==> config.mk <==
export PLATFORM = ihp-sg13g2
export DESIGN_NAME = ram_port_master
export DESIGN_NICKNAME = d
export VERILOG_FILES = /design/src/rtl/ram_port_master.sv
export SDC_FILE = /design/constraint.sdc
export NUM_CORES = 1
export LEC_CHECK = 0
export ABC_AREA = 1
export BUFFER_PORTS_ARGS = -buffer_cell sg13g2_buf_2
export CAP_MARGIN = 25
export CORE_MARGIN = 20
export CORE_UTILIZATION = 50
export DETAILED_ROUTE_END_ITERATION = 6
export PLACE_DENSITY = 0.82
export SETUP_SLACK_MARGIN = 0.02
export SLEW_MARGIN = 20
export SYNTH_ARGS = -nofsm -noshare
export SYNTH_HDL_FRONTEND = slang
export SYNTH_SLANG_ARGS = --single-unit
==> constraint.sdc <==
create_clock -name clk -period 2.74 [get_ports clk]
set_input_delay 0.274 -clock clk [delete_from_list [all_inputs] [get_ports clk]]
set_output_delay 0.274 -clock clk [all_outputs]
set_load 0.03 [all_outputs]
==> src/rtl/ram_port_master.sv <==
// Generic FIFO: DEPTH entries, head word presented from storage registers.
// Latency: a push is visible at the head the cycle after the push edge.
// Backpressure: rd_vld until rd_rdy; pushes when full are dropped unless a pop frees a slot.
module sync_fifo #(
   parameter int W     = 32,
   parameter int DEPTH = 4
) (
   input  logic         clk,
   input  logic         rst,
   input  logic         wr_vld,
   input  logic [W-1:0] wr_dat,
   output logic         rd_vld,
   input  logic         rd_rdy,
   output logic [W-1:0] rd_dat
);
   localparam int PW = (DEPTH > 1) ? $clog2(DEPTH) : 1;
   localparam int CW = $clog2(DEPTH + 1);
   localparam logic [CW-1:0] FULL = CW'(DEPTH);
   localparam logic [PW-1:0] LAST = PW'(DEPTH - 1);

   logic [W-1:0]  mem [DEPTH];
   logic [PW-1:0] wp_q, rp_q;
   logic [CW-1:0] cnt_q;
   logic          rd_en, wr_en;

   assign rd_vld = (cnt_q != '0);
   assign rd_dat = mem[rp_q];
   assign rd_en  = rd_vld & rd_rdy;
   assign wr_en  = wr_vld & ((cnt_q != FULL) | rd_en);

   always_ff @(posedge clk or posedge rst) begin
      if (rst) begin
         for (int i = 0; i < DEPTH; i++) mem[i] <= '0;
         wp_q  <= '0;
         rp_q  <= '0;
         cnt_q <= '0;
      end else begin
         if (wr_en) begin
            mem[wp_q] <= wr_dat;
            wp_q      <= (wp_q == LAST) ? '0 : wp_q + PW'(1);
         end
         if (rd_en)
            rp_q <= (rp_q == LAST) ? '0 : rp_q + PW'(1);
         case ({wr_en, rd_en})
            2'b10:   cnt_q <= cnt_q + CW'(1);
            2'b01:   cnt_q <= cnt_q - CW'(1);
            default: cnt_q <= cnt_q;
         endcase
      end
   end
endmodule

// RAM port initiator: valid/ready requests to RAM cycles, in-order read responses.
// Latency: accept to rsp_valid is RD_LATENCY+1 cycles minimum.
// Backpressure: reads are credit-limited to RESP_DEPTH, so rsp stalls never lose RAM data.
module ram_port_master #(
   parameter int DATA_WIDTH = 32,
   parameter int ADDR_WIDTH = 10,
   parameter int RD_LATENCY = 1,
   parameter int RESP_DEPTH = 4
) (
   input  logic                  clk,
   input  logic                  rst,
   input  logic                  req_valid,
   output logic                  req_ready,
   input  logic                  req_we,
   input  logic [ADDR_WIDTH-1:0] req_addr,
   input  logic [DATA_WIDTH-1:0] req_wdata,
   output logic                  rsp_valid,
   input  logic                  rsp_ready,
   output logic [DATA_WIDTH-1:0] rsp_rdata,
   output logic                  ram_en,
   output logic                  ram_we,
   output logic [ADDR_WIDTH-1:0] ram_addr,
   output logic [DATA_WIDTH-1:0] ram_din,
   input  logic [DATA_WIDTH-1:0] ram_dout
);
   localparam int CW = $clog2(RESP_DEPTH + 1);
   localparam logic [CW-1:0] CREDIT_MAX = CW'(RESP_DEPTH);

   logic [CW-1:0]         credit_q;
   logic [RD_LATENCY-1:0] pipe_q, pipe_nxt;
   logic                  req_acc, rd_acc, rsp_pop, rd_ret;

   // Credits cover both in-flight reads and buffered responses.
   assign req_ready = ~rst & (credit_q < CREDIT_MAX);
   assign req_acc   = req_valid & req_ready;
   assign rd_acc    = req_acc & ~req_we;
   assign rsp_pop   = rsp_valid & rsp_ready;
   assign rd_ret    = pipe_q[RD_LATENCY-1];

   assign ram_en   = req_acc;
   assign ram_we   = req_we;
   assign ram_addr = req_addr;
   assign ram_din  = req_wdata;

   always_comb begin
      pipe_nxt    = pipe_q << 1;
      pipe_nxt[0] = rd_acc;
   end

   always_ff @(posedge clk or posedge rst) begin
      if (rst) begin
         pipe_q   <= '0;
         credit_q <= '0;
      end else begin
         pipe_q <= pipe_nxt;
         case ({rd_acc, rsp_pop})
            2'b10:   credit_q <= credit_q + CW'(1);
            2'b01:   credit_q <= credit_q - CW'(1);
            default: credit_q <= credit_q;
         endcase
      end
   end

   // ram_dout is only guaranteed on the return edge; capture it there.
   sync_fifo #(
      .W     (DATA_WIDTH),
      .DEPTH (RESP_DEPTH)
   ) u_rsp_fifo (
      .clk    (clk),
      .rst    (rst),
      .wr_vld (rd_ret),
      .wr_dat (ram_dout),
      .rd_vld (rsp_valid),
      .rd_rdy (rsp_ready),
      .rd_dat (rsp_rdata)
   );
endmodule

==> flow_metrics.env, run 1 <==
export IMPL_ctsHoldBuffers=0
export IMPL_synth_cell_types=24
export IMPL_ir_drop_mv=11.18
export IMPL_gp_congestion=0.5133
export IMPL_fmax_mhz=508.8
export IMPL_start_util_pct=51.96
export IMPL_ys_seq_elements=139
export IMPL_cts_tree="done"
export IMPL_nWellTaps=0
export IMPL_syn_inst=738
export IMPL_clk_latency_ns=0.37
export IMPL_drcViolationCount=0
export IMPL_wl_metal4_um=717
export IMPL_die_h_um=196.8
export IMPL_place_area_sq_um=12370
export IMPL_wire_per_inst_um=25.13
export IMPL_nNetsFinal=934
export IMPL_grt_pass1_wl_um=34530
export IMPL_cp_start_kind="register"
export IMPL_final_area_sq_um=13930
export IMPL_drt_iter0_markers=296
export IMPL_num_rows=40
export IMPL_overflow=0
export IMPL_netlist_area_leader_share_pct=55.40
export IMPL_fin_ws_ns=0.7747
export IMPL_antenna_cells=0
export IMPL_htree_num_levels=5
export IMPL_regToRegStartpoint="u_rsp_fifo.cnt_q[0]$_DFFE_PP0P_"
export IMPL_io_pins=157
export IMPL_reg2reg_depth=8
export IMPL_drt_metal2_wl_um=11360
export IMPL_layout_cells_non_filler=864
export IMPL_n_fill_cell=1257
export IMPL_yosys_warnings=1
export IMPL_cts_sinks=139
export IMPL_total_leakage_power_nw=702.6
export IMPL_ys_seq_area_share_pct=55.40
export IMPL_dieArea_sq_um=38730
export IMPL_grt_setup_unrepaired="false"
export IMPL_drv_fanout=1
export IMPL_synth_area_per_cell_sq_um=16.66
export IMPL_syn_to_final_growth_pct=13.31
export IMPL_syn_nets=817
export IMPL_clockBufferDepth=3
export IMPL_layout_drive_gt1_share_pct=17.59
export IMPL_post_cts_repair_setup_buffers=0
export IMPL_yosysTopAreaCell="dfrbpq_1"
export IMPL_slew_violations=0
export IMPL_finalCriticalPeriod_ns=1.965
export IMPL_worst_setup_path_type="register to output pin"
export IMPL_end_kind="output pin"
export IMPL_io_buffers=72
export IMPL_setup_tns_ns=0
export IMPL_postRouteAntennaNets=0
export IMPL_timing_hold_violations_final=0
export IMPL_grt_max_degree=17
export IMPL_dr_wl_metal3_um=9603
export IMPL_ys_flop_type="dfrbpq_1"
export IMPL_antenna_found_initial=0
export IMPL_core_area_sq_um=23660
export IMPL_required_ns=2.47
export IMPL_max_cap_viol_count=0
export IMPL_numCtsBuffers=49
export IMPL_critPathLaunch="u_rsp_fifo.rp_q[0]$_DFFE_PP0P_"
export IMPL_post_synth_main_area_contributors="dfrbpq_1 (55%), nand2_1 (11%), o21ai_1 (9.4%)"
export IMPL_gr_usage_all_layers_pct=7.571
export IMPL_clock_skew_ns=0.008496
export IMPL_synth_most_common_cell="nand2_1"
export IMPL_crit_end="rsp_rdata[17]"
export IMPL_first_pass_iters=5
export IMPL_ys_top_cells_by_count="nand2_1 (181), dfrbpq_1 (139), o21ai_1 (128)"
export IMPL_setup_viol=0
export IMPL_hpwl_um=16030
export IMPL_hp_class="input port to register"
export IMPL_post_place_ws_ns=1.142
export IMPL_p_per_area_nw_per_um2=646.1
export IMPL_tightest_slew_ns=0.3423
export IMPL_die_x_um=196.8
export IMPL_vias_per_cell=6.198
export IMPL_cp_max_fo=8
export IMPL_clock_root_buffer="buf_8"
export IMPL_cts_resized=0
export IMPL_vias=5355
export IMPL_cp_arrival_ns=1.69
export IMPL_grt_pass1_vias=5357
export IMPL_syn_area_sq_um=12290
export IMPL_min_period_over_period_pct=71.73
export IMPL_r2r_end="u_rsp_fifo.mem[81]$_DFFE_PP0P_"
export IMPL_reg2reg_setup_slack_ns=1.11
export IMPL_clk_transition_reported_paths_ns=0.02
export IMPL_maxSlewHeadroom_pct=86.35
export IMPL_failed_checks="fanout limit"
export IMPL_wl_um=21710
export IMPL_outcome="finished with violations"
export IMPL_dp_cells=804
-- registers in the layout, indices dropped and copies added, names as in the netlist --
register / flops
credit_q: 3
u_rsp_fifo.wp_q: 2
pipe_q: 1
u_rsp_fifo.cnt_q: 3
u_rsp_fifo.mem: 128
u_rsp_fifo.rp_q: 2
-- worst max-delay path, cell delays in order (launching register included) --
cell and delay (ns):
dfrbpq_1 0.22, buf_1 0.16, buf_1 0.20, buf_1 0.21
buf_1 0.20, a21oi_1 0.10, a22oi_1 0.09, buf_2 0.13
-- how the worst min path moves through the flow --
stage | start | to | slack [ns] | cells past startpoint
finish | req_valid | pipe_q$_DFF_PP0_ | 0.12 | 3
global route | req_valid | pipe_q$_DFF_PP0_ | 0.12 | 3
CTS | req_valid | pipe_q$_DFF_PP0_ | 0.11 | 3
detailed placement | u_rsp_fifo.mem[97]$_DFFE_PP0P_ | u_rsp_fifo.mem[97]$_DFFE_PP0P_ | 0.28 | 2
global placement | u_rsp_fifo.mem[78]$_DFFE_PP0P_ | u_rsp_fifo.mem[78]$_DFFE_PP0P_ | 0.28 | 2
floorplan | u_rsp_fifo.mem[104]$_DFFE_PP0P_ | u_rsp_fifo.mem[104]$_DFFE_PP0P_ | 0.27 | 2
-- logic make-up (layout without fill, tap and decap cells) --
family	Yosys count	count (layout)	share of synthesized area, %
xor+xnor	10	10	1.181
flops	139	139	55.40
compound gates	232	232	17.63
buf+inv	139	265	12.00
simple gates	218	218	13.79
-- stage by stage --
step / hold slack (ns) / power (mW) / util (%)
finish: 0.1164 / 9.000 / 58.87
global placement: 0.2764 / 6.475 / 52.26
floorplan: 0.2668 / 5.867 / -
detailed placement: 0.2810 / 6.558 / 52.26
global route: 0.1183 / 9.431 / 58.87
CTS: 0.1096 / 9.045 / 58.87
-- per-layer routing --
| layer | up-vias | share of wire, % | track usage [%] |
|---|---|---|---|
| Metal5 | - | 0.16 | 0 |
| Metal3 | 158 | 44 | 12.00 |
| Metal2 | 2439 | 52 | 19.01 |
| Metal1 | 2753 | - | - |
| Metal4 | 5 | 3.3 | 0.06863 |
-- report_power, final --
| group | switching [mW] | internal, mW |
|---|---|---|
| logic | 1.42 | 0.779 |
| registers | 0.331 | 4.01 |
| clock network | 0.724 | 1.74 |
-- cell usage in the layout, fill, tap and decap left out --
master    netlist  final
nand2b_1        1      1
nor2b_2         1      1
buf_8          25     33
a21oi_1        71     71
inv_2           3      4
inv_1          41     51
nand2_1       181    181
buf_2           2     73
dfrbpq_1      139    139
nand2_2        21     21
nor3_2          1      1
nor2_1          4      4
buf_16          3     16
a21oi_2         1      1
nor2b_1         1      1
and2_1          1      1
buf_1          63     88
a22oi_1        32     32
nor2_2          2      2
o21ai_1       128    128
xnor2_1         8      8
xor2_1          2      2
nand3_1         5      5
-- cell type report --
| type | count | area (sq um) | share of cell area, % |
|---|---|---|---|
| multi-input combinational | 460 | 4008 | 28.77 |
| clock buffer | 49 | 1504 | 10.80 |
| clock inverter | 11 | 59.88 | 0.4299 |
| inverter | 44 | 246.8 | 1.772 |
| sequential | 139 | 6809 | 48.89 |
| timing repair buffer | 161 | 1301 | 9.340 |
Note: power is estimated with default switching activity, not from simulation.
==> inputs of run 2 (changes only) <==
- clock period: 2.74 -> 1.7 ns (I/O delays scaled with it)
==> run 2 against run 1 <==
  * The flow still finishes with violations (fanout limit)
  * Worst hold slack worse by 0.091 ns
  * Cell count is 1.5% higher
  * Count of clock-buffer cells in the layout stayed put
  * Highest routed layer is now Metal4
  * Cell area is 0.86% higher
  * Via count is 0.49% lower
  * Routed wire length is 2.1% higher
  * Largest cell class unchanged
  * First-iteration DRC count is 14% lower
  * Critical path depth is 1 lower
  * Global-route usage is 0.14 points higher
  * Worst setup slack worse by 0.65 ns
==> flow_metrics.env, run 2 (synthesis gave the netlist of run 1 again) <==
export IMPL_min_period_over_period_pct=92.94
export IMPL_ir_drop_mv=49.80
export IMPL_cts_tree="done"
export IMPL_hp_class="input port to register"
export IMPL_die_h_um=196.8
export IMPL_core_area_sq_um=23660
export IMPL_antenna_found_initial=0
export IMPL_finalCriticalPeriod_ns=1.580
export IMPL_clock_root_buffer="buf_8"
export IMPL_setup_viol=0
export IMPL_ff_latch_area_sq_um=6809
export IMPL_final_cell_mix="nand2_1 (181), dfrbpq_1 (139), o21ai_1 (128), buf_1 (91), buf_2 (83)"
export IMPL_largest_register="u_rsp_fifo.mem"
export IMPL_n_fill_cell=1228
export IMPL_crit_slowest_cell="dfrbpq_1"
export IMPL_failed_checks="fanout limit"
export IMPL_reg_largest_list="u_rsp_fifo.mem: 128 flops, credit_q: 3 flops, u_rsp_fifo.cnt_q: 3 flops"
export IMPL_max_cap_viol_count=0
export IMPL_first_pass_iters=4
export IMPL_die_x_um=196.8
export IMPL_cp_max_fo=8
export IMPL_vias=5329
export IMPL_wire_per_inst_um=25.28
export IMPL_layout_drive_gt1_share_pct=18.70
export IMPL_syn_to_final_growth_pct=14.29
export IMPL_critPathMaxStageDelay_ns=0.27
export IMPL_grt_pass1_wl_um=35450
export IMPL_numCtsBuffers=49
export IMPL_wl_um=22170
export IMPL_clk_transition_reported_paths_ns=0.02
export IMPL_io_buffers=72
export IMPL_cp_cell_sequence="buf_2 > buf_2 > buf_2 > a21oi_1 > a22oi_1 > buf_2"
export IMPL_required_ns=1.53
export IMPL_post_place_ws_ns=0.2584
export IMPL_cp_start_kind="register"
export IMPL_reg2reg_setup_slack_ns=0.24
export IMPL_dieArea_sq_um=38730
export IMPL_cts_sinks=139
export IMPL_antenna_cells=0
export IMPL_drv_fanout=1
export IMPL_start_util_pct=51.96
export IMPL_gr_usage_all_layers_pct=7.707
export IMPL_largest_reg_flops=128
export IMPL_slew_violations=0
export IMPL_worst_setup_path_type="register to output pin"
export IMPL_fmax_mhz=632.9
export IMPL_maxSlewHeadroom_pct=88.16
export IMPL_grt_setup_unrepaired="true"
export IMPL_layout_commonest_cell="nand2_1"
export IMPL_ctsHoldBuffers=0
export IMPL_drcViolationCount=0
export IMPL_htree_num_levels=5
export IMPL_overflow=0
export IMPL_nWellTaps=0
export IMPL_outcome="finished with violations"
export IMPL_multi_input_area_sq_um=4008
export IMPL_vias_per_cell=6.076
export IMPL_clk_latency_ns=0.36
export IMPL_timing_hold_violations_final=0
export IMPL_total_leakage_power_nw=699.4
export IMPL_fin_ws_ns=0.1201
export IMPL_tightest_slew_ns=0.2968
export IMPL_clockBufferDepth=3
export IMPL_gp_congestion=0.5171
export IMPL_hpwl_um=16350
export IMPL_grt_pass1_vias=5592
export IMPL_nNetsFinal=947
export IMPL_p_per_area_nw_per_um2=1034
export IMPL_cp_arrival_ns=1.41
export IMPL_io_pins=157
export IMPL_cpMostUsedCell="buf_2"
export IMPL_end_kind="output pin"
export IMPL_grt_max_degree=17
export IMPL_num_rows=40
export IMPL_postRouteAntennaNets=0
export IMPL_setup_tns_ns=0
export IMPL_clock_skew_ns=0.01016
export IMPL_drt_iter0_markers=256
[run 2: cell types whose count changed in the layout (fill, tap and decap cells not counted), sizes merged]
cell / previous run / this run
buf: 210 / 223
[run 2: cell type report]
class | instances | share of cell area (%)
sequential | 139 | 48.47
multi-input combinational | 460 | 28.53
inverter | 44 | 1.808
timing repair buffer | 174 | 10.06
clock buffer | 49 | 10.71
clock inverter | 11 | 0.4262
[run 2: final timing paths]
check / start / end / cells after the start
min in group asynchronous: rst / credit_q[2]$_DFFE_PP0P_ / 2
min: req_valid / pipe_q$_DFF_PP0_ / 3
max reg2reg: u_rsp_fifo.cnt_q[0]$_DFFE_PP0P_ / u_rsp_fifo.mem[37]$_DFFE_PP0P_ / 8
max: u_rsp_fifo.rp_q[0]$_DFFE_PP0P_ / rsp_rdata[11] / 6
min reg2reg: u_rsp_fifo.mem[92]$_DFFE_PP0P_ / u_rsp_fifo.mem[92]$_DFFE_PP0P_ / 2
max in group asynchronous: rst / u_rsp_fifo.mem[45]$_DFFE_PP0P_ / 4
[run 2: metrics by stage]
step           utilization, %  cells  cell area (sq um)  hold WS [ns]  total power [mW]
2_1_floorplan               -    738              12290        0.2668             9.457
3_3_place_gp            52.70    817              12470        0.2764             10.46
3_5_place_dp            52.70    817              12470        0.2811             10.59
4_1_cts                 59.32    877              14030       0.02817             14.60
5_1_grt                 59.38    877              14050       0.02695             15.25
6_report                59.38    877              14050       0.02493             14.53
[run 2: layer usage]
metal   vias up  global-route usage, %  routed length [um]
Metal3       81                  12.66               10000
Metal5        -                      0                   0
Metal2     2474                  18.63               11780
Metal4        0                 0.2059                 391
Metal1     2774                      -                   -
[run 2: timing repair]
item / in CTS / in global routing
endpoints found under the setup margin: 4 / 22
setup buffers: 0 / 0
gates resized for setup: 1 / 7
pin swaps: 0 / 0
[run 2: critical path: cells and delay by family, from the launching register on]
family / cells / cell delay (ns)
buf+inv: 4 / 0.60
flops: 1 / 0.27
compound gates: 2 / 0.17
[run 2: power by group]
group,internal [mW],switching [mW]
logic,1.28,2.25
clock network,2.80,1.15
registers,6.46,0.574
==> inputs of run 3 (changes only) <==
--- a/config.mk
+++ b/config.mk
@@ -7,10 +7,11 @@
 export LEC_CHECK = 0
 export ABC_AREA = 1
-export BUFFER_PORTS_ARGS = -buffer_cell sg13g2_buf_2
 export CAP_MARGIN = 25
 export CORE_MARGIN = 20
-export CORE_UTILIZATION = 50
+export CORE_UTILIZATION = 55
 export DETAILED_ROUTE_END_ITERATION = 6
-export PLACE_DENSITY = 0.82
+export DONT_BUFFER_PORTS = 1
+export PLACE_DENSITY = 0.81
+export REMOVE_ABC_BUFFERS = 1
 export SETUP_SLACK_MARGIN = 0.02
 export SLEW_MARGIN = 20
==> constraint.sdc (replaced) <==
create_clock -name clk -period 1.7 [get_ports clk]
set_input_delay 0.17 -clock clk [delete_from_list [all_inputs] [get_ports clk]]
set_output_delay 0.17 -clock clk [all_outputs]
set_load 0.05 [all_outputs]
==> run 3 against run 2 <==
  * The run still ends with fanout limit unresolved
  * Die area decreased by 7.3%
  * Register-to-register slack lost 0.05 ns
  * Critical path depth is 1 lower
  * Via count up 9.7%
  * Sequential share of layout area fell by 2.3 points
  * Utilization is 9.4 points higher
  * Clock power up 1%
  * Largest cell class unchanged
==> flow_metrics.env, run 3 (synthesis gave the netlist of run 1 again) <==
export IMPL_numCtsBuffers=49
export IMPL_drt_iter0_markers=331
export IMPL_ir_drop_mv=11.04
export IMPL_start_util_pct=57.33
export IMPL_cp_cell_sequence="buf_1 > buf_1 > a21oi_1 > a22oi_1 > buf_8"
export IMPL_dr_wl_metal3_um=10710
export IMPL_clk_transition_reported_paths_ns=0.02
export IMPL_crit_slowest_cell="dfrbpq_2"
export IMPL_power_frac_clock_pct=24.7
export IMPL_cts_tree="done"
export IMPL_num_rows=38
export IMPL_vias=5844
export IMPL_clk_latency_ns=0.37
export IMPL_maxSlewHeadroom_pct=86.06
export IMPL_overflow=0
export IMPL_vias_per_cell=6.717
export IMPL_total_leakage_power_nw=557.8
export IMPL_end_kind="output pin"
export IMPL_die_h_um=189.5
export IMPL_layout_commonest_cell="nand2_1"
export IMPL_grt_pass1_wl_um=40110
export IMPL_layout_drive_gt1_share_pct=15.29
export IMPL_p_per_area_nw_per_um2=1096
export IMPL_n_fill_cell=922
export IMPL_nWellTaps=0
export IMPL_multi_input_area_sq_um=4008
export IMPL_critPathMaxStageDelay_ns=0.23
export IMPL_core_area_sq_um=21440
export IMPL_drv_fanout=1
export IMPL_cp_arrival_ns=1.38
export IMPL_postRouteAntennaNets=0
export IMPL_outcome="finished with violations"
export IMPL_gp_congestion=0.5164
export IMPL_seq_power_share_pct=43.5
export IMPL_cp_start_kind="register"
export IMPL_io_buffers=0
export IMPL_p_sw_share_pct=29.29
export IMPL_hpwl_um=18220
export IMPL_hp_class="input port to register"
export IMPL_finalCriticalPeriod_ns=1.546
export IMPL_first_pass_iters=5
export IMPL_switchingPower_mw=4.732
export IMPL_p_int_mw=11.42
export IMPL_io_pins=157
export IMPL_required_ns=1.53
export IMPL_worst_setup_path_type="register to output pin"
export IMPL_post_cts_repair_setup_buffers=0
export IMPL_wl_um=25830
export IMPL_wire_per_inst_um=29.69
export IMPL_clock_skew_ns=0.007113
export IMPL_tightest_slew_ns=0.3495
export IMPL_final_cell_mix="nand2_1 (181), dfrbpq_1 (138), o21ai_1 (128), buf_1 (78), a21oi_1 (71)"
export IMPL_fmax_mhz=646.7
export IMPL_utilization_pct=68.74
export IMPL_combPwrFrac_pct=31.7
export IMPL_post_place_ws_ns=0.3405
export IMPL_setup_viol=0
export IMPL_grt_max_degree=17
export IMPL_min_period_over_period_pct=90.97
export IMPL_wl_metal4_um=1518
export IMPL_reg_largest_list="u_rsp_fifo.mem: 128 flops, credit_q: 3 flops, u_rsp_fifo.cnt_q: 3 flops"
export IMPL_clockBufferDepth=3
export IMPL_syn_to_final_growth_pct=19.91
export IMPL_gr_usage_all_layers_pct=9.609
export IMPL_cts_sinks=139
export IMPL_dieArea_sq_um=35910
export IMPL_fin_ws_ns=0.1536
export IMPL_clock_root_buffer="buf_8"
export IMPL_die_x_um=189.5
export IMPL_antenna_found_initial=0
export IMPL_grt_setup_unrepaired="false"
export IMPL_ff_latch_area_sq_um=6811
export IMPL_nNetsFinal=940
export IMPL_drt_metal2_wl_um=12940
export IMPL_max_cap_viol_count=0
export IMPL_failed_checks="fanout limit"
export IMPL_slew_violations=0
export IMPL_cpMostUsedCell="buf_1"
export IMPL_largest_register="u_rsp_fifo.mem"
export IMPL_drcViolationCount=0
export IMPL_htree_num_levels=5
export IMPL_timing_hold_violations_final=0
export IMPL_cp_max_fo=8
export IMPL_antenna_cells=0
export IMPL_grt_pass1_vias=5832
export IMPL_largest_reg_flops=128
[run 3: changes by cell type in the layout (fill, tap and decap cells not counted)]
cell / delta
dlygate4sd3_1: +35
dfrbpq_2: +1
inv_2: -2
buf_2: -63
dfrbpq_1: -1
inv_1: +3
buf_1: -13
buf_4: +1
inv_4: -1
buf_8: +33
[run 3: repair_timing]
item | 4_1_cts | 5_1_grt
hold buffers | 35 | 0
endpoints found under the setup margin | 17 | 23
pin swaps | 0 | 0
endpoints found under the hold margin | 124 | 0
gates resized for setup | 5 | 9
[run 3: path summary, 6_finish.rpt]
kind	startpoint	endpoint	slack [ns]	cells past startpoint
worst max-delay path	u_rsp_fifo.rp_q[0]$_DFFE_PP0P_	rsp_rdata[21]	0.15	5
worst min-delay path	rsp_ready	u_rsp_fifo.wp_q[0]$_DFFE_PP0P_	0.08	3
worst max register to register	credit_q[2]$_DFFE_PP0P_	credit_q[0]$_DFFE_PP0P_	0.19	7
worst min register to register	u_rsp_fifo.mem[0]$_DFFE_PP0P_	u_rsp_fifo.mem[0]$_DFFE_PP0P_	0.29	2
max in group asynchronous	rst	u_rsp_fifo.mem[47]$_DFFE_PP0P_	1.01	4
min in group asynchronous	rst	u_rsp_fifo.wp_q[0]$_DFFE_PP0P_	0.12	1
[run 3: metal layers]
layer   part of all wire [%]  track usage, %  vias up
Metal5                   2.6          0.9322        -
Metal4                   5.9          0.3098       32
Metal3                    41           14.27      288
Metal2                    50           23.96     2753
Metal1                     -               -     2771
[run 3: final cells by class]
class / count / share of cell area (%)
flip-flops and latches: 139 / 46.21
multi-input cells: 460 / 27.19
repair buffers: 167 / 14.33
clock buffers: 49 / 10.20
inverters: 44 / 1.662
clock inverters: 11 / 0.4062
[run 3: critical path, delay by kind of cell (launching register included)]
kind	cells	cell delay (ns)
AO/OA/AOI/OAI	2	0.25
buffers and inverters	3	0.54
flip-flops	1	0.23
[run 3: power groups by stage]
| stage | clock network [mW] | registers, mW | logic, mW |
|---|---|---|---|
| CTS | 4.02 | 7.02 | 5.10 |
| finish | 4.00 | 7.03 | 5.13 |
| floorplan | 0 | 7.01 | 2.71 |
| global route | 4.17 | 7.12 | 5.51 |
| global placement | 0 | 6.98 | 4.83 |
| detailed placement | 0 | 7.04 | 4.96 |
[run 3: stage by stage]
stage / total power, mW / hold slack [ns] / std cells / cell area, sq um / TNS (ns)
CTS: 16.14 / 0.05098 / 870 / 14720 / 0
global placement: 11.81 / 0.2763 / 775 / 12580 / 0
finish: 16.16 / 0.07760 / 870 / 14740 / 0
global route: 16.80 / 0.07178 / 870 / 14740 / 0
floorplan: 9.727 / 0.2680 / 643 / 11060 / -230.54
detailed placement: 12.00 / 0.2826 / 775 / 12580 / 0
